[config.mk]
export PLATFORM = asap7
export DESIGN_NAME = ear_pulse_conditioner_flat
export DESIGN_NICKNAME = d
export VERILOG_FILES = /design/src/rtl/ear_pulse_conditioner_if.sv /design/src/rtl/ear_pulse_conditioner.sv /design/src/flat_wrapper.sv
export SDC_FILE = /design/constraint.sdc
export NUM_CORES = 1
export LEC_CHECK = 0
export ABC_AREA = 1
export BUFFER_PORTS_ARGS = -buffer_cell BUFx2_ASAP7_75t_R
export CORE_MARGIN = 2
export CORE_UTILIZATION = 60
export CORNER = BC
export CTS_CLUSTER_SIZE = 25
export DETAILED_ROUTE_END_ITERATION = 16
export GPL_ROUTABILITY_DRIVEN = 0
export GPL_TIMING_DRIVEN = 1
export PLACE_DENSITY = 0.9
export SLEW_MARGIN = 20
export SYNTH_ARGS = -nofsm -noshare
export SYNTH_HDL_FRONTEND = slang
export SYNTH_SLANG_ARGS = --single-unit
[constraint.sdc]
# times in ps, capacitances in fF
create_clock -name clk_sys -period 335 [get_ports clk_sys]
set_input_delay 33.5 -clock clk_sys [delete_from_list [all_inputs] [get_ports clk_sys]]
set_output_delay 33.5 -clock clk_sys [all_outputs]
set_load 2 [all_outputs]
[src/rtl/ear_pulse_conditioner_if.sv]
// rtl/ear_pulse_conditioner_if.sv - pulse-width result and width-FIFO bundle of the EAR conditioner
interface ear_pulse_conditioner_if #(
    parameter int WIDTH_BITS = 16
);
    logic                  pulse_valid;
    logic [WIDTH_BITS-1:0] pulse_width;
    logic                  pulse_level;
    logic                  pulse_sat;
    logic                  fifo_rd;
    logic                  fifo_valid;
    logic [WIDTH_BITS:0]   fifo_dout;
    logic                  fifo_ovf;
    logic                  ovf_clr;

    modport master (
        output pulse_valid, pulse_width, pulse_level, pulse_sat,
        output fifo_valid, fifo_dout, fifo_ovf,
        input  fifo_rd, ovf_clr
    );

    modport slave (
        input  pulse_valid, pulse_width, pulse_level, pulse_sat,
        input  fifo_valid, fifo_dout, fifo_ovf,
        output fifo_rd, ovf_clr
    );
endinterface

[src/rtl/ear_pulse_conditioner.sv]
// rtl/ear_pulse_conditioner.sv - EAR synchroniser, glitch filter and pulse-width meter
// Optional width FIFO enabled by defining EAR_PULSE_FIFO_EN.
module ear_pulse_conditioner #(
    parameter int SYNC_STAGES   = 2,
    parameter int GLITCH_CYCLES = 16,
    parameter int WIDTH_BITS    = 16,
    parameter int FIFO_DEPTH    = 4
) (
    input  logic clk_sys,
    input  logic reset,
    input  logic ear_raw,
    output logic ear,
    output logic edge_stb,
    output logic idle,
    ear_pulse_conditioner_if.master pif
);
    localparam int GW = (GLITCH_CYCLES > 1) ? $clog2(GLITCH_CYCLES) : 1;
    localparam logic [GW-1:0] GLAST = GW'(GLITCH_CYCLES - 1);
    localparam logic [WIDTH_BITS-1:0] WMAX = '1;

    logic [SYNC_STAGES-1:0] sync_q;
    logic                   s;
    logic [GW-1:0]          gcnt;
    logic [WIDTH_BITS-1:0]  wcnt;
    logic                   take;

    assign s    = sync_q[SYNC_STAGES-1];
    assign take = (s != ear) && (gcnt == GLAST);

    always_ff @(posedge clk_sys or posedge reset) begin
        if (reset) begin
            sync_q <= '0;
        end else begin
            sync_q <= {sync_q[SYNC_STAGES-2:0], ear_raw};
        end
    end

    always_ff @(posedge clk_sys or posedge reset) begin
        if (reset) begin
            ear             <= 1'b0;
            gcnt            <= '0;
            edge_stb        <= 1'b0;
            wcnt            <= '0;
            idle            <= 1'b1;
            pif.pulse_valid <= 1'b0;
            pif.pulse_width <= '0;
            pif.pulse_level <= 1'b0;
            pif.pulse_sat   <= 1'b0;
        end else begin
            edge_stb        <= take;
            pif.pulse_valid <= take;
            if (s == ear) begin
                gcnt <= '0;
            end else if (take) begin
                ear  <= s;
                gcnt <= '0;
            end else begin
                gcnt <= gcnt + 1'b1;
            end
            // The edge cycle itself counts toward the pulse, hence wcnt+1.
            if (take) begin
                pif.pulse_width <= (wcnt == WMAX) ? WMAX : wcnt + 1'b1;
                pif.pulse_level <= ear;
                pif.pulse_sat   <= (wcnt == WMAX);
                wcnt            <= '0;
                idle            <= 1'b0;
            end else begin
                if (wcnt != WMAX) begin
                    wcnt <= wcnt + 1'b1;
                end
                if (wcnt >= WMAX - 1'b1) begin
                    idle <= 1'b1;
                end
            end
        end
    end

`ifdef EAR_PULSE_FIFO_EN
    localparam int AW = $clog2(FIFO_DEPTH);

    logic [WIDTH_BITS:0] mem [FIFO_DEPTH];
    logic [AW:0]         wr_ptr;
    logic [AW:0]         rd_ptr;
    logic                push;
    logic                pop;
    logic                full;
    logic                push_ok;

    assign push    = pif.pulse_valid;
    assign pop     = pif.fifo_rd && pif.fifo_valid;
    assign full    = (wr_ptr[AW] != rd_ptr[AW]) && (wr_ptr[AW-1:0] == rd_ptr[AW-1:0]);
    assign push_ok = push && (!full || pop);

    assign pif.fifo_valid = (wr_ptr != rd_ptr);
    assign pif.fifo_dout  = mem[rd_ptr[AW-1:0]];

    always_ff @(posedge clk_sys) begin
        if (push_ok) begin
            mem[wr_ptr[AW-1:0]] <= {pif.pulse_level, pif.pulse_width};
        end
    end

    always_ff @(posedge clk_sys or posedge reset) begin
        if (reset) begin
            wr_ptr       <= '0;
            rd_ptr       <= '0;
            pif.fifo_ovf <= 1'b0;
        end else begin
            if (push_ok) begin
                wr_ptr <= wr_ptr + 1'b1;
            end
            if (pop) begin
                rd_ptr <= rd_ptr + 1'b1;
            end
            if (pif.ovf_clr) begin
                pif.fifo_ovf <= 1'b0;
            end else if (push && full && !pop) begin
                pif.fifo_ovf <= 1'b1;
            end
        end
    end
`else
    logic unused_fifo;

    assign pif.fifo_valid = 1'b0;
    assign pif.fifo_dout  = '0;
    assign pif.fifo_ovf   = 1'b0;
    assign unused_fifo    = pif.fifo_rd ^ pif.ovf_clr ^ (FIFO_DEPTH != 0);
`endif
endmodule

[src/flat_wrapper.sv]
// flat-port wrapper written by rule: the top's interface ports become plain ports
module ear_pulse_conditioner_flat 
#(
    parameter int SYNC_STAGES   = 2,
    parameter int GLITCH_CYCLES = 16,
    parameter int WIDTH_BITS    = 16,
    parameter int FIFO_DEPTH    = 4
)
  (clk_sys, reset, ear_raw, ear, edge_stb, idle, pif_pulse_valid, pif_pulse_width, pif_pulse_level, pif_pulse_sat, pif_fifo_valid, pif_fifo_dout, pif_fifo_ovf, pif_fifo_rd, pif_ovf_clr);
  ear_pulse_conditioner_if #(.WIDTH_BITS(WIDTH_BITS)) pif_i ();
  input  logic clk_sys;
  input  logic reset;
  input  logic ear_raw;
  output logic ear;
  output logic edge_stb;
  output logic idle;
  output wire logic [$bits(pif_i.pulse_valid)-1:0] pif_pulse_valid;
  output wire logic [$bits(pif_i.pulse_width)-1:0] pif_pulse_width;
  output wire logic [$bits(pif_i.pulse_level)-1:0] pif_pulse_level;
  output wire logic [$bits(pif_i.pulse_sat)-1:0] pif_pulse_sat;
  output wire logic [$bits(pif_i.fifo_valid)-1:0] pif_fifo_valid;
  output wire logic [$bits(pif_i.fifo_dout)-1:0] pif_fifo_dout;
  output wire logic [$bits(pif_i.fifo_ovf)-1:0] pif_fifo_ovf;
  input wire logic [$bits(pif_i.fifo_rd)-1:0] pif_fifo_rd;
  input wire logic [$bits(pif_i.ovf_clr)-1:0] pif_ovf_clr;
  assign pif_pulse_valid = pif_i.pulse_valid;
  assign pif_pulse_width = pif_i.pulse_width;
  assign pif_pulse_level = pif_i.pulse_level;
  assign pif_pulse_sat = pif_i.pulse_sat;
  assign pif_fifo_valid = pif_i.fifo_valid;
  assign pif_fifo_dout = pif_i.fifo_dout;
  assign pif_fifo_ovf = pif_i.fifo_ovf;
  assign pif_i.fifo_rd = pif_fifo_rd;
  assign pif_i.ovf_clr = pif_ovf_clr;
  ear_pulse_conditioner #(.SYNC_STAGES(SYNC_STAGES), .GLITCH_CYCLES(GLITCH_CYCLES), .WIDTH_BITS(WIDTH_BITS), .FIFO_DEPTH(FIFO_DEPTH)) u_core (.clk_sys(clk_sys), .reset(reset), .ear_raw(ear_raw), .ear(ear), .edge_stb(edge_stb), .idle(idle), .pif(pif_i));
endmodule
[asap7_excerpts/config.mk]
# Excerpt of asap7/config.mk
# A value set with ?= is a default, which the design's own settings replace.
export DONT_USE_CELLS          = *x1p*_ASAP7* *xp*_ASAP7*
export DONT_USE_CELLS          += SDF* ICG*
export IO_PLACER_H             ?= M4
export IO_PLACER_V             ?= M5
export MIN_ROUTING_LAYER       ?= M2
export MIN_CLK_ROUTING_LAYER   ?= M4
export MAX_ROUTING_LAYER       ?= M7
[asap7_excerpts/tech.lef]
# Excerpt of asap7/lef/asap7_tech_1x_201209.lef
LAYER M2
  TYPE ROUTING ;
  DIRECTION HORIZONTAL ;
  WIDTH 0.018 ;
  PITCH 0.045 0.036 ;
END M2
LAYER M3
  TYPE ROUTING ;
  DIRECTION VERTICAL ;
  PITCH 0.036 ;
  WIDTH 0.018 ;
END M3
LAYER M4
  TYPE ROUTING ;
  DIRECTION HORIZONTAL ;
  PITCH 0.048 ;
  WIDTH 0.024 ;
END M4
LAYER M5
  TYPE ROUTING ;
  DIRECTION VERTICAL ;
  PITCH 0.048 ;
  WIDTH 0.024 ;
END M5
LAYER M6
  TYPE ROUTING ;
  DIRECTION HORIZONTAL ;
  PITCH 0.064 ;
  WIDTH 0.032 ;
END M6
LAYER M7
  TYPE ROUTING ;
  DIRECTION VERTICAL ;
  PITCH 0.064 ;
  WIDTH 0.032 ;
  TYPE ROUTING ;
  DIRECTION VERTICAL ;
END M7
# Excerpt of asap7/lef/asap7sc7p5t_28_R_1x_220121a.lef
SITE asap7sc7p5t
  CLASS CORE ;
  SIZE 0.054 BY 0.270 ;
END asap7sc7p5t
[asap7_excerpts/setRC.tcl]
# Excerpt of asap7/setRC.tcl
# Resistance in kohm and capacitance in fF, per um of wire. Final timing uses extracted values instead.
set_layer_rc -layer M2 -resistance 4.62311E-02 -capacitance 1.84542E-01
set_layer_rc -layer M3 -resistance 3.63251E-02 -capacitance 1.53955E-01
set_layer_rc -layer M4 -resistance 2.03083E-02 -capacitance 1.89434E-01
set_layer_rc -layer M5 -resistance 1.93005E-02 -capacitance 1.71593E-01
set_layer_rc -layer M6 -resistance 1.18619E-02 -capacitance 1.76146E-01
set_layer_rc -layer M7 -resistance 1.25311E-02 -capacitance 1.47030E-01
set_wire_rc -signal -resistance 3.23151E-02 -capacitance 1.73323E-01
set_wire_rc -clock -resistance 5.13971E-02 -capacitance 1.44549E-01
[asap7_excerpts/cells.lib]
/* Excerpt of the cell library that the flow read, with its values unchanged. It holds, for a
   selection of cell families, the type with the most total area after synthesis of run 1. It also
   covers part of the worst setup path after layout of run 1. Some of that path's arcs have their
   delay table, with only the index points near the path's slews and loads. Of an arc's conditions,
   only those that set its delay on the path are kept. All files have the units and conditions of
   the first. Everything else is left out. */
/* asap7/lib/NLDM/asap7sc7p5t_AO_RVT_FF_nldm_211120.lib.gz */
library (asap7sc7p5t_AO_RVT_FF_nldm_211120) {
  delay_model : table_lookup;
  capacitive_load_unit (1,ff);
  leakage_power_unit : "1pW";
  time_unit : "1ps";
  voltage_unit : "1V";
  nom_temperature : 0;
  nom_voltage : 0.77;
  operating_conditions (PVT_0P77V_0C) {
    process : 1;
    temperature : 0;
    voltage : 0.77;
  }
  lu_table_template (delay_template_7x7_x1) {
    variable_1 : input_net_transition;
    variable_2 : total_output_net_capacitance;
  }
  cell (AOI21x1_ASAP7_75t_R) {
    area : 0.11664;
    leakage_power () {
      value : 80.7926;
    }
    pin (Y) {
      direction : output;
      function : "(!A1 * !B) + (!A2 * !B)";
      max_capacitance : 23.04;
    }
    pin (A1) {
      direction : input;
      capacitance : 1.23979;
    }
    pin (A2) {
      direction : input;
      capacitance : 1.08977;
    }
    pin (B) {
      direction : input;
      capacitance : 1.24162;
    }
  }
  cell (AOI22x1_ASAP7_75t_R) {
    area : 0.1458;
    pin (Y) {
      direction : output;
      function : "(!A1 * !B1) + (!A1 * !B2) + (!A2 * !B1) + (!A2 * !B2)";
      max_capacitance : 46.08;
      timing () {
        related_pin : "A1";
        timing_sense : negative_unate;
        timing_type : combinational;
        when : "(A2 * !B1 * B2)";
        cell_rise (delay_template_7x7_x1) {
          index_1 ("40, 80");
          index_2 ("0.72, 1.44, 2.88");
          values ( \
            "17.2569, 20.0183, 24.8198", \
            "22.781, 26.391, 32.4865" \
          );
        }
      }
    }
    pin (A1) {
      direction : input;
      capacitance : 1.19891;
    }
    pin (A2) {
      direction : input;
      capacitance : 1.33496;
    }
    pin (B1) {
      direction : input;
      capacitance : 1.10319;
    }
    pin (B2) {
      direction : input;
      capacitance : 1.24856;
    }
  }
}
/* asap7/lib/NLDM/asap7sc7p5t_INVBUF_RVT_FF_nldm_220122.lib.gz */
library (asap7sc7p5t_INVBUF_RVT_FF_nldm_211120) {
  lu_table_template (delay_template_7x7_x1) {
    variable_1 : input_net_transition;
    variable_2 : total_output_net_capacitance;
  }
  cell (BUFx2_ASAP7_75t_R) {
    area : 0.0729;
    leakage_power () {
      value : 86.9786;
    }
    pin (Y) {
      direction : output;
      function : "A";
      max_capacitance : 92.16;
    }
    pin (A) {
      direction : input;
      capacitance : 0.577042;
    }
  }
  cell (BUFx3_ASAP7_75t_R) {
    area : 0.08748;
    pin (Y) {
      direction : output;
      function : "A";
      max_capacitance : 92.16;
      timing () {
        related_pin : "A";
        timing_sense : positive_unate;
        timing_type : combinational;
        cell_rise (delay_template_7x7_x1) {
          index_1 ("10, 20");
          index_2 ("5.76, 11.52, 23.04");
          values ( \
            "17.6644, 22.9715, 33.2555", \
            "20.3944, 25.6585, 35.9459" \
          );
        }
      }
    }
    pin (A) {
      direction : input;
      capacitance : 0.693513;
    }
  }
}
/* asap7/lib/NLDM/asap7sc7p5t_SIMPLE_RVT_FF_nldm_211120.lib.gz */
library (asap7sc7p5t_SIMPLE_RVT_FF_nldm_250407) {
  lu_table_template (delay_template_7x7) {
    variable_1 : input_net_transition;
    variable_2 : total_output_net_capacitance;
  }
  cell (AND2x2_ASAP7_75t_R) {
    area : 0.08748;
    cell_leakage_power : 91.3895;
    leakage_power () {
      value : 91.3895;
    }
    pin (Y) {
      direction : output;
      function : "(A * B)";
      max_capacitance : 92.16;
    }
    pin (A) {
      direction : input;
      capacitance : 0.565527;
    }
    pin (B) {
      direction : input;
      capacitance : 0.577011;
    }
  }
  cell (AND3x1_ASAP7_75t_R) {
    area : 0.08748;
    pin (Y) {
      direction : output;
      function : "(A * B * C)";
      max_capacitance : 46.08;
      timing () {
        related_pin : "A";
        timing_sense : positive_unate;
        timing_type : combinational;
        cell_fall (delay_template_7x7) {
          index_1 ("10, 20, 40");
          index_2 ("2.88, 5.76");
          values ( \
            "17.2888, 24.019", \
            "19.8274, 26.5819", \
            "23.245, 30.0465" \
          );
        }
      }
    }
    pin (A) {
      direction : input;
      capacitance : 0.653322;
    }
    pin (B) {
      direction : input;
      capacitance : 0.612447;
    }
    pin (C) {
      direction : input;
      capacitance : 0.645417;
    }
  }
  cell (NAND2x2_ASAP7_75t_R) {
    area : 0.1458;
    pin (Y) {
      direction : output;
      function : "(!A) + (!B)";
      max_capacitance : 92.16;
      timing () {
        related_pin : "B";
        timing_sense : negative_unate;
        timing_type : combinational;
        cell_rise (delay_template_7x7) {
          index_1 ("20, 40");
          index_2 ("1.44, 2.88");
          values ( \
            "10.1703, 12.9648", \
            "13.4707, 17.103" \
          );
        }
      }
    }
    pin (A) {
      direction : input;
      capacitance : 2.09909;
    }
    pin (B) {
      direction : input;
      capacitance : 2.22176;
    }
  }
  cell (NOR2x1_ASAP7_75t_R) {
    area : 0.08748;
    cell_leakage_power : 45.8729;
    leakage_power () {
      value : 45.8729;
    }
    pin (Y) {
      direction : output;
      function : "(!A * !B)";
      max_capacitance : 46.08;
      timing () {
        related_pin : "A";
        timing_sense : negative_unate;
        timing_type : combinational;
        cell_fall (delay_template_7x7) {
          index_1 ("10, 20, 40");
          index_2 ("2.88, 5.76");
          values ( \
            "13.7406, 20.5226", \
            "16.8839, 23.7075", \
            "21.8466, 29.9675" \
          );
        }
      }
    }
    pin (A) {
      direction : input;
      capacitance : 1.08944;
    }
    pin (B) {
      direction : input;
      capacitance : 1.10419;
    }
  }
  cell (NOR2x2_ASAP7_75t_R) {
    area : 0.1458;
    pin (Y) {
      direction : output;
      function : "(!A * !B)";
      max_capacitance : 92.16;
      timing () {
        related_pin : "A";
        timing_sense : negative_unate;
        timing_type : combinational;
        cell_fall (delay_template_7x7) {
          index_1 ("40, 80");
          index_2 ("11.52, 23.04");
          values ( \
            "29.9906, 43.7167", \
            "39.1611, 55.9979" \
          );
        }
      }
    }
    pin (A) {
      direction : input;
      capacitance : 2.10831;
    }
    pin (B) {
      direction : input;
      capacitance : 2.22658;
    }
  }
}
/* asap7/lib/NLDM/asap7sc7p5t_SEQ_RVT_FF_nldm_220123.lib */
library (asap7sc7p5t_SEQ_RVT_FF_nldm_220123) {
  lu_table_template (delay_template_7x7) {
    variable_1 : input_net_transition;
    variable_2 : total_output_net_capacitance;
  }
  cell (DFFASRHQNx1_ASAP7_75t_R) {
    area : 0.37908;
    leakage_power () {
      value : 190.671;
    }
    pin (QN) {
      direction : output;
      function : "IQN";
      max_capacitance : 46.08;
      timing () {
        related_pin : "CLK";
        timing_sense : non_unate;
        timing_type : rising_edge;
        cell_rise (delay_template_7x7) {
          index_1 ("10, 20, 40");
          index_2 ("1.44, 2.88, 5.76, 11.52");
          values ( \
            "42.001, 47.8334, 57.5094, 74.0094", \
            "44.7092, 50.5411, 60.2201, 76.7139", \
            "48.6359, 54.4694, 64.1477, 80.6348" \
          );
        }
      }
    }
    pin (CLK) {
      direction : input;
      capacitance : 0.503152;
    }
    pin (D) {
      direction : input;
      capacitance : 0.623429;
    }
    pin (RESETN) {
      direction : input;
      capacitance : 0.802909;
    }
    pin (SETN) {
      direction : input;
      capacitance : 1.16446;
    }
    ff (IQN,IQNN) {
      clear : "!SETN";
      clocked_on : "CLK";
      next_state : "!D";
      preset : "!RESETN";
    }
  }
}
# Use of the excerpt's cells after synthesis of run 1

Instances and area:

| cell type                     | number | total area (um^2) |
|---|---|---|
| DFFASRHQNx1                   | 43     | 16.300 |
| AOI21x1                       | 23     | 2.683 |
| NOR2x1                        | 25     | 2.187 |
| AND2x2                        | 21     | 1.837 |
| BUFx2                         | 22     | 1.604 |
| NOR2x2                        | 6      | 0.875 |
| AOI22x1                       | 4      | 0.583 |
| NAND2x2                       | 4      | 0.583 |
| AND3x1                        | 5      | 0.437 |
| types not in the excerpt (14) | 80     | 6.663 |
| total                         | 233    | 33.753 |

# Worst setup path after layout of run 1, arc by arc

Extracted parasitics: loads include the wires, and delays are computed at the effective capacitance, not at the whole load.

Path kind: register to register
Clock arrival at the launching flip-flop: 39.5 ps

Arcs:

| cell type   | arc       | transitions  | wire delay to the input (ps) | input slew (ps) | fanout | load (fF) | cell delay (ps) |
|---|---|---|---|---|---|---|---|
| DFFASRHQNx1 | CLK -> QN | rise -> rise | 0.0                          | 27.7            | 3      | 3.28      | 53.2 |
| NOR2x1      | A -> Y    | rise -> fall | 0.5                          | 30.3            | 4      | 3.20      | 20.1 |
| AND3x1      | A -> Y    | fall -> fall | 0.5                          | 24.8            | 3      | 3.95      | 23.0 |
| NAND2x2     | B -> Y    | fall -> rise | 0.3                          | 22.7            | 2      | 2.28      | 12.2 |
| BUFx3       | A -> Y    | rise -> rise | 0.2                          | 14.7            | 22     | 22.98     | 31.8 |
| NOR2x2      | A -> Y    | rise -> fall | 7.2                          | 56.6            | 8      | 11.63     | 32.4 |
| AOI22x1     | A1 -> Y   | fall -> rise | 1.5                          | 45.0            | 1      | 0.98      | 19.0 |

Arrival time: 241.5 ps
Data required time: 360.4 ps
Slack: 118.9 ps

==> results of run 1 <==
-- area by class of cell --
| class | count | area [um2] |
|---|---|---|
| tie cells | 62 | 2.71 |
| inverters | 36 | 1.63 |
| fillers | 282 | 15.2 |
| repair buffers | 28 | 2.07 |
| well taps | 54 | 1.57 |
| multi-input cells | 127 | 13.6 |
| clock buffers | 8 | 0.787 |
| flip-flops and latches | 43 | 16.3 |
-- metrics by stage --
step | hold slack (ps) | util [%] | cell area [um2] | cells
after floorplan | 23.5 | - | 36.4 | 293
after global placement | 31.0 | 70.0 | 37.8 | 348
after detailed placement | 31.8 | 70.0 | 37.8 | 348
after CTS | 1.68 | 71.6 | 38.6 | 357
after global routing | 11.8 | 71.8 | 38.7 | 358
final | 14.0 | 71.8 | 38.7 | 358
-- worst max-delay path, stage by stage (launching register included) --
cell and delay (ps):
DFFASRHQNx1 53, NOR2x1 20, AND3x1 23, NAND2x2 12, BUFx3 32, NOR2x2 32
AOI22x1 19
-- Yosys cell counts, drive strengths merged --
| cell type | number | area share (%) |
|---|---|---|
| AND2 | 21 | 5.4 |
| AND3 | 5 | 1.3 |
| AO21 | 3 | 0.78 |
| AOI21 | 23 | 7.9 |
| AOI22 | 4 | 1.7 |
| BUF | 25 | 6.2 |
| DFFASRHQN | 43 | 48 |
| INV | 36 | 4.8 |
| NAND2 | 18 | 5.4 |
| NAND3 | 3 | 1.4 |
| NOR2 | 31 | 9.1 |
| OA21 | 6 | 1.8 |
| OAI21 | 5 | 1.7 |
| TIEHI | 1 | 0.13 |
| TIELO | 1 | 0.13 |
| XNOR2 | 3 | 1.4 |
| XOR2 | 5 | 2.4 |
-- cells in the final DEF, fill, tap and decap left out --
cell	instances
TIEHIx1	43
BUFx8	2
OAI21x1	5
XNOR2x2	3
BUFx3	2
AND2x2	21
INVx4	1
NAND3x1	3
TIELOx1	19
NAND2x2	4
INVx2	1
AO21x1	3
NOR2x1	25
BUFx2	32
NOR2x2	6
NAND2x1	14
OA21x2	6
AOI22x1	4
AOI21x1	23
XOR2x2	5
INVx1	34
AND3x1	5
DFFASRHQNx1	43
-- cells by family after synthesis --
logic type | Yosys count
buffers and inverters | 61
and+or+nand+nor | 78
xor gates and xnor gates | 8
other | 2
AOI/OAI and AO/OA | 41
DFF | 43
-- what timing repair did --
action                                  4_1_cts  5_1_grt
hold endpoints to repair                      1        1
hold buffers                                  1        1
endpoints found under the setup margin        0        0
-- worst min path at each step --
stage,from,end,cells past startpoint
2_1_floorplan,ear_raw,u_core.sync_q[0],0
3_3_place_gp,u_core.sync_q[0],u_core.sync_q[1],1
3_5_place_dp,u_core.sync_q[0],u_core.sync_q[1],1
4_1_cts,ear_raw,u_core.sync_q[0],2
5_1_grt,ear_raw,u_core.sync_q[0],3
6_report,ear_raw,u_core.sync_q[0],3
-- flip-flops by register name, summed over array words and instances, names as in the netlist --
name,cells
u_core.pif.pulse_width,16
u_core.wcnt,16
u_core.gcnt,4
u_core.sync_q,2
u_core.ear,1
u_core.idle,1
u_core.pif.pulse_level,1
u_core.pif.pulse_sat,1
u_core.pif.pulse_valid,1
-- routing by layer --
layer	up-vias	global-route usage [%]	wire length (um)	part of all wire, %
M1	766	-	-	-
M2	1071	11.1	199	36
M3	109	11.1	283	52
M4	30	1.84	45	8.2
M5	0	1.46	19	3.5
M6	0	0	0	0
M7	-	0	0	0
-- power breakdown --
group	switching, uW	internal (uW)	total [uW]	leakage, uW
sequential	9.71	128	138	0.00445
clock	59.4	50.8	110	0.000565
combinational	34.3	19.2	53.5	0.0127
total	103	198	302	0.0177
==> results.py, run 1 <==
metrics = {
    "clocking": {
        "clk_latency_ps": 40,
        "clkSinkCount": 43,
        "cts_tree": "done",
        "cts_buffer_depth": 2,
        "post-cts-setup-buffers": 0,
        "root_buffer": "BUFx2",
        "post_cts_resized": 0,
        "htree_levels": 2,
        "numCtsBuffers": 5,
        "clk_pin_slew_ps": 28,
    },
    "placed_design": {
        "pre_cts_ws_ps": 128,
        "port_buffers": 24,
        "dp.final_hpwl_um": 426,
    },
    "sta": {
        "tns_ps": 0,
        "skew_ps": 3.84,
        "fin_crit_sh_pct": 64.5,
        "final-hold-violation-count": 0,
        "worst_pin_slew_ps": 155,
        "finalWorstSetupSlack_ps": 119,
        "finalCriticalPeriod_ps": 216,
        "relSlewSlack_pct": 51.7,
        "slew_violations": 0,
        "grt_setup_unrepaired": "false",
        "setup_viol": 0,
        "max_freq_mhz": 4630,
    },
    "power": {
        "p_per_area_nw_per_um2": 7800,
        "peakVddDrop_mv": 3.23,
        "power_uw": 302,
        "p_leak_uw": 0.0177,
    },
    "final_layout": {
        "drive_gt1_share_pct": 27.3,
        "syn2layout_area_growth_pct": 14.7,
        "diodes": 0,
        "final_nets": 308,
    },
    "die": {
        "die_h_um": 11.5,
        "core_region_area_um2": 53.9,
        "die-area_um2": 132,
        "row_count": 27,
        "die_x_um": 11.5,
        "ios": 46,
        "initial_utilization_pct": 62.6,
    },
    "setup_path": {
        "cp-end-kind": "flop",
        "cp.required_ps": 360,
        "endpoint": "u_core.pif.pulse_width[5]",
        "ff2ff_path_depth": 6,
        "rr_startpoint": "u_core.gcnt[0]",
        "criticalPathCategory": "flop to flop",
        "worstSetupStartpointType": "flop",
        "r2r_setup_slack_ps": 119,
        "crit_arrival_ps": 242,
        "path_max_fanout": 22,
        "cp-startpoint": "u_core.gcnt[0]",
        "r2r_end": "u_core.pif.pulse_width[5]",
    },
    "hold_path": {
        "hp-class": "input pin to flop",
    },
    "synthesis": {
        "syn_avg_cell_area_um2": 0.145,
        "synth_area_um2": 33.8,
        "synthAdderAreaFrac_pct": 0,
        "ys_seq_elements": 43,
        "synth_simple_gate_area_share_pct": 22.6,
        "syn_inst": 233,
        "ys_seq_area_share_pct": 48.3,
        "synth_compound_area_share_pct": 14.0,
        "yosysUniqueCellTypes": 23,
        "synth-xor-area-share_pct": 3.80,
        "ys_warn_count": 1,
        "synth_comb_area_leader": "simple AND/OR/NAND/NOR gates",
    },
    "drt": {
        "drtPass1Iterations": 2,
        "drc_errors": 0,
        "initialDrtViolationCount": 59,
        "wirelength_um": 548,
        "vias_per_cell": 5.52,
        "wire_per_inst_um": 1.53,
        "vias": 1976,
        "postRouteAntennaNets": 0,
    },
    "global_route": {
        "grt_max_degree": 25,
        "gr-total-overflow": 0,
        "grt_pass1_wl_um": 923,
        "grt_pass1_vias": 1861,
        "grtUsageTotal_pct": 5.25,
    },
    "status": {
        "outcome": "finished clean",
    },
    "job": {
        "drv_cap": 0,
    },
}
Power figures use the tool's default switching activity.
==> inputs of run 2 (changes only) <==
Settings changed: CORE_UTILIZATION 60 to 51, PLACE_DENSITY 0.9 to 0.82.
Clock period 335 ps to 180 ps, I/O delays scaled along.
==> results.py, run 2 (same netlist as run 1, synthesis figures left out) <==
metrics = {
    "drt": {
        "top_layer_used": "M5",
        "wl_m2_um": 217,
        "routed-wl-m4_um": 53,
        "wirelength_um": 592,
        "drtPass1Iterations": 3,
        "initialDrtViolationCount": 22,
        "vias": 2138,
        "wl_m3_um": 305,
        "vias_per_cell": 5.41,
        "drc_errors": 0,
        "postRouteAntennaNets": 0,
        "wire_per_inst_um": 1.50,
    },
    "final_layout": {
        "final_core_util_pct": 66.8,
        "final_cell_mix": "DFFASRHQNx1 (43), TIEHIx1 (43), BUFx2 (35)",
        "reg.largest.list": "u_core.pif.pulse_width: 16 flops, u_core.wcnt: 16 flops, u_core.gcnt: 4 flops",
        "diodes": 0,
        "syn2layout_area_growth_pct": 24.7,
        "drive_gt1_share_pct": 35.6,
        "final_nets": 341,
        "postLayoutCellArea_um2": 42.1,
    },
    "sta": {
        "finalCriticalPeriod_ps": 176,
        "fin_crit_sh_pct": 97.7,
        "skew_ps": 3.90,
        "final-hold-violation-count": 0,
        "max_freq_mhz": 5690,
        "slew_violations": 0,
        "relSlewSlack_pct": 85.4,
        "setup_viol": 0,
        "finalWorstSetupSlack_ps": 4.22,
        "worst_pin_slew_ps": 46.9,
        "grt_setup_unrepaired": "true",
    },
    "die": {
        "die_h_um": 12.1,
        "core_region_area_um2": 63.0,
        "die_x_um": 12.1,
        "initial_utilization_pct": 53.6,
        "die-area_um2": 147,
        "row_count": 29,
        "ios": 46,
    },
    "power": {
        "peakVddDrop_mv": 4.18,
        "p_per_area_nw_per_um2": 14100,
        "p_leak_uw": 0.0223,
    },
    "setup_path": {
        "path_max_fanout": 8,
        "criticalPathCategory": "flop to flop",
        "ff2ff_path_depth": 7,
        "cp.required_ps": 205,
        "crit_arrival_ps": 201,
        "rr_startpoint": "u_core.wcnt[1]",
        "worstSetupStartpointType": "flop",
        "cp-end-kind": "flop",
        "cp-startpoint": "u_core.wcnt[1]",
    },
    "placed_design": {
        "port_buffers": 24,
        "dp.final_hpwl_um": 451,
        "place_area_um2": 39.8,
        "pre_cts_ws_ps": 1.48,
    },
    "clocking": {
        "root_buffer": "BUFx2",
        "clk_pin_slew_ps": 28,
        "numCtsBuffers": 5,
        "clk_latency_ps": 40,
        "cts_tree": "done",
        "cts_buffer_depth": 2,
        "clkSinkCount": 43,
        "htree_levels": 2,
    },
    "hold_path": {
        "hp-class": "input pin to asynchronous set/reset pin",
    },
    "job": {
        "drv_cap": 0,
    },
    "global_route": {
        "grt_pass1_vias": 2022,
        "grt_max_degree": 29,
        "grtUsageTotal_pct": 4.88,
        "gr-total-overflow": 0,
        "grt_pass1_wl_um": 957,
    },
    "status": {
        "outcome": "finished clean",
    },
}
[run 2: cell types whose count changed in the layout (fill, tap and decap cells not counted), moves of 2 or more]
cell	before	now
BUFx2	32	35
BUFx3	2	28
BUFx6f	0	4
BUFx8	2	0
NOR2x1	25	23
NOR2x2	6	8
[run 2: per-stage QoR]
step	power (uW)	instances	setup TNS, ps	hold WS (ps)
2_1_floorplan	362	293	0	8.03
3_3_place_gp	367	371	0	19.1
3_5_place_dp	368	371	0	19.2
4_1_cts	568	385	0	5.54
5_1_grt	613	395	-1.03	4.48
6_report	593	395	0	5.40
[run 2: critical path, stage by stage, from the launching register on]
cell and delay, ps:
DFFASRHQNx1 55, NOR2x2 19, NAND2x2 11, NOR2x2 12
NAND2x2 10, INVx4 9, NOR2x2 20, AOI22x1 18
[run 2: routing by layer]
layer	vias up	track usage, %
M7	-	0
M1	832	-
M5	0	1.32
M6	0	0
M4	28	1.60
M2	1163	10.6
M3	115	10.2
[run 2: what timing repair did]
action	4_1_cts	5_1_grt
hold endpoints to repair	43	0
endpoints found under the setup margin	12	22
resized for setup	1	4
hold buffers	4	0
pin swaps	1	5
setup buffers	2	10
[run 2: final timing paths]
kind / slack, ps / to
min: 5 / u_core.pif.pulse_width[12]
min in group clk_sys: 10 / u_core.sync_q[0]
max in group asynchronous: 138 / u_core.idle
max: 4 / u_core.pif.pulse_width[8]
max reg2reg: 4 / u_core.pif.pulse_width[8]
min reg2reg: 32 / u_core.sync_q[1]
[run 2: area by class of cell]
class	instances	area [um2]
timing repair buffer	61	5.19
fill	335	20.9
sequential	43	16.3
inverter	36	1.63
multi-input combinational	127	13.8
tie	62	2.71
tap	58	1.69
clock buffer	8	0.744
[run 2: where the power goes]
group,switching [uW],leakage [uW],internal (uW)
clock network,111,0.000533,89.2
registers,17.5,0.00445,239
logic,74.3,0.0173,61.8
total,203,0.0223,390
==> inputs of run 3 (changes only) <==
Settings changed: CORE_MARGIN 2 to not set.
==> results.py, run 3 (same netlist as run 1, synthesis figures left out) <==
metrics = {
    "status": {
        "outcome": "finished clean",
    },
    "final_layout": {
        "fill_cells": 333,
        "final_cell_mix": "DFFASRHQNx1 (43), TIEHIx1 (43), INVx1 (34)",
        "syn2layout_area_growth_pct": 23.8,
        "final_nets": 339,
        "reg.largest.list": "u_core.pif.pulse_width: 16 flops, u_core.wcnt: 16 flops, u_core.gcnt: 4 flops",
        "postLayoutCellArea_um2": 41.8,
        "drive_gt1_share_pct": 35.2,
        "diodes": 0,
    },
    "sta": {
        "finalWorstSetupSlack_ps": 1.79,
        "tns_ps": 0,
        "final-hold-violation-count": 0,
        "worst_pin_slew_ps": 61.3,
        "fin_crit_sh_pct": 99.0,
        "relSlewSlack_pct": 80.8,
        "skew_ps": 4.40,
        "finalCriticalPeriod_ps": 178,
        "hold_slack_ps": 3.25,
        "slew_violations": 0,
        "setup_viol": 0,
        "max_freq_mhz": 5610,
    },
    "clocking": {
        "root_buffer": "BUFx2",
        "cts_tree": "done",
        "cts_buffer_depth": 2,
        "numCtsBuffers": 5,
        "clk_latency_ps": 42,
        "clk_pin_slew_ps": 31,
        "htree_levels": 2,
        "clkSinkCount": 43,
    },
    "drt": {
        "vias": 2069,
        "postRouteAntennaNets": 0,
        "drtPass1Iterations": 2,
        "initialDrtViolationCount": 34,
        "wirelength_um": 538,
        "vias_per_cell": 5.26,
        "wire_per_inst_um": 1.37,
        "drc_errors": 0,
    },
    "power": {
        "p_int_uw": 346,
        "peakVddDrop_mv": 5.71,
        "p_switching_uw": 216,
        "swShare_pct": 38.4,
        "combPwrFrac_pct": 23.5,
        "p_leak_uw": 0.0220,
        "p_per_area_nw_per_um2": 13500,
        "seqPwrFrac_pct": 45.5,
        "power_uw": 562,
        "p_clk_share_pct": 31.0,
    },
    "die": {
        "die-area_um2": 103,
        "core_region_area_um2": 63.4,
        "die_h_um": 10.1,
        "initial_utilization_pct": 53.2,
        "row_count": 29,
        "ios": 46,
        "die_x_um": 10.1,
    },
    "global_route": {
        "grt_pass1_vias": 2046,
        "gr-total-overflow": 0,
        "grt_pass1_wl_um": 913,
        "grt_max_degree": 29,
        "grtUsageTotal_pct": 6.99,
    },
    "setup_path": {
        "cp-end-kind": "flop",
        "r2r_setup_slack_ps": 2,
        "cp.required_ps": 217,
        "r2r_end": "u_core.pif.pulse_width[1]",
        "ff2ff_path_depth": 7,
        "rr_startpoint": "u_core.wcnt[5]",
        "cp-startpoint": "u_core.wcnt[5]",
        "criticalPathCategory": "flop to flop",
        "path_max_fanout": 12,
        "endpoint": "u_core.pif.pulse_width[1]",
        "worstSetupStartpointType": "flop",
        "crit_arrival_ps": 215,
    },
    "placed_design": {
        "dp.final_hpwl_um": 406,
        "pre_cts_ws_ps": -0.697,
        "place_area_um2": 39.8,
        "port_buffers": 24,
    },
    "hold_path": {
        "hp-class": "input pin to asynchronous set/reset pin",
    },
    "job": {
        "drv_cap": 0,
    },
}
run 3: what timing repair did:
action                     4_1_cts  5_1_grt
hold endpoints to repair        26        0
resized for setup                1        4
hold buffers                     4        0
setup buffers                    2        7
pin swaps                        1        3
setup endpoints to repair       19       24
run 3: worst max-delay path, cell delays in order (launching register included):
cell         delay, ps
DFFASRHQNx1         53
NOR2x2              18
NAND2x2             16
NOR2x2              13
NAND2x2             15
BUFx6f              20
OA21x2              23
AOI21x1              8
run 3: layout make-up:
cell class              instances  area (um2)  area share [%]
well taps                      58        1.69            4.05
tie cells                      62        2.71            6.49
multi-input cells             127        13.9            33.3
clock buffers                   5       0.365           0.872
clock inverters                 3       0.233           0.558
repair buffers                 59        4.93            11.8
inverters                      36        1.63            3.91
flip-flops and latches         43        16.3            39.0
run 3: per-layer routing:
layer	GRT usage [%]	vias up	routed length (um)
M5	2.83	0	26
M1	-	828	-
M7	0	-	0
M2	15.1	1123	194
M4	2.55	25	53
M3	13.8	93	265
M6	0	0	0
run 3: worst min-delay path by stage:
stage               startpoint                to  slack, ps  cells past startpoint
floorplan              ear_raw  u_core.sync_q[0]          8                      0
global placement       ear_raw  u_core.sync_q[0]         19                      1
detailed placement     ear_raw  u_core.sync_q[0]         19                      1
CTS                      reset    u_core.wcnt[8]          5                      4
global route             reset    u_core.wcnt[8]          4                      4
finish                   reset    u_core.wcnt[8]          3                      4
run 3: power by group through the flow:
stage          combinational (uW)  clock [uW]  sequential, uW
5_1_grt                       138         185             257
3_3_place_gp                  104           0             262
2_1_floorplan                99.4           0             262
6_report                      132         175             256
4_1_cts                       109         176             258
3_5_place_dp                  105           0             263
run 3: per-stage QoR:
stage               util (%)  std cells
finish                  65.9        393
global route            65.9        393
CTS                     64.6        386
detailed placement      62.8        372
global placement        62.8        372
floorplan                  -        293
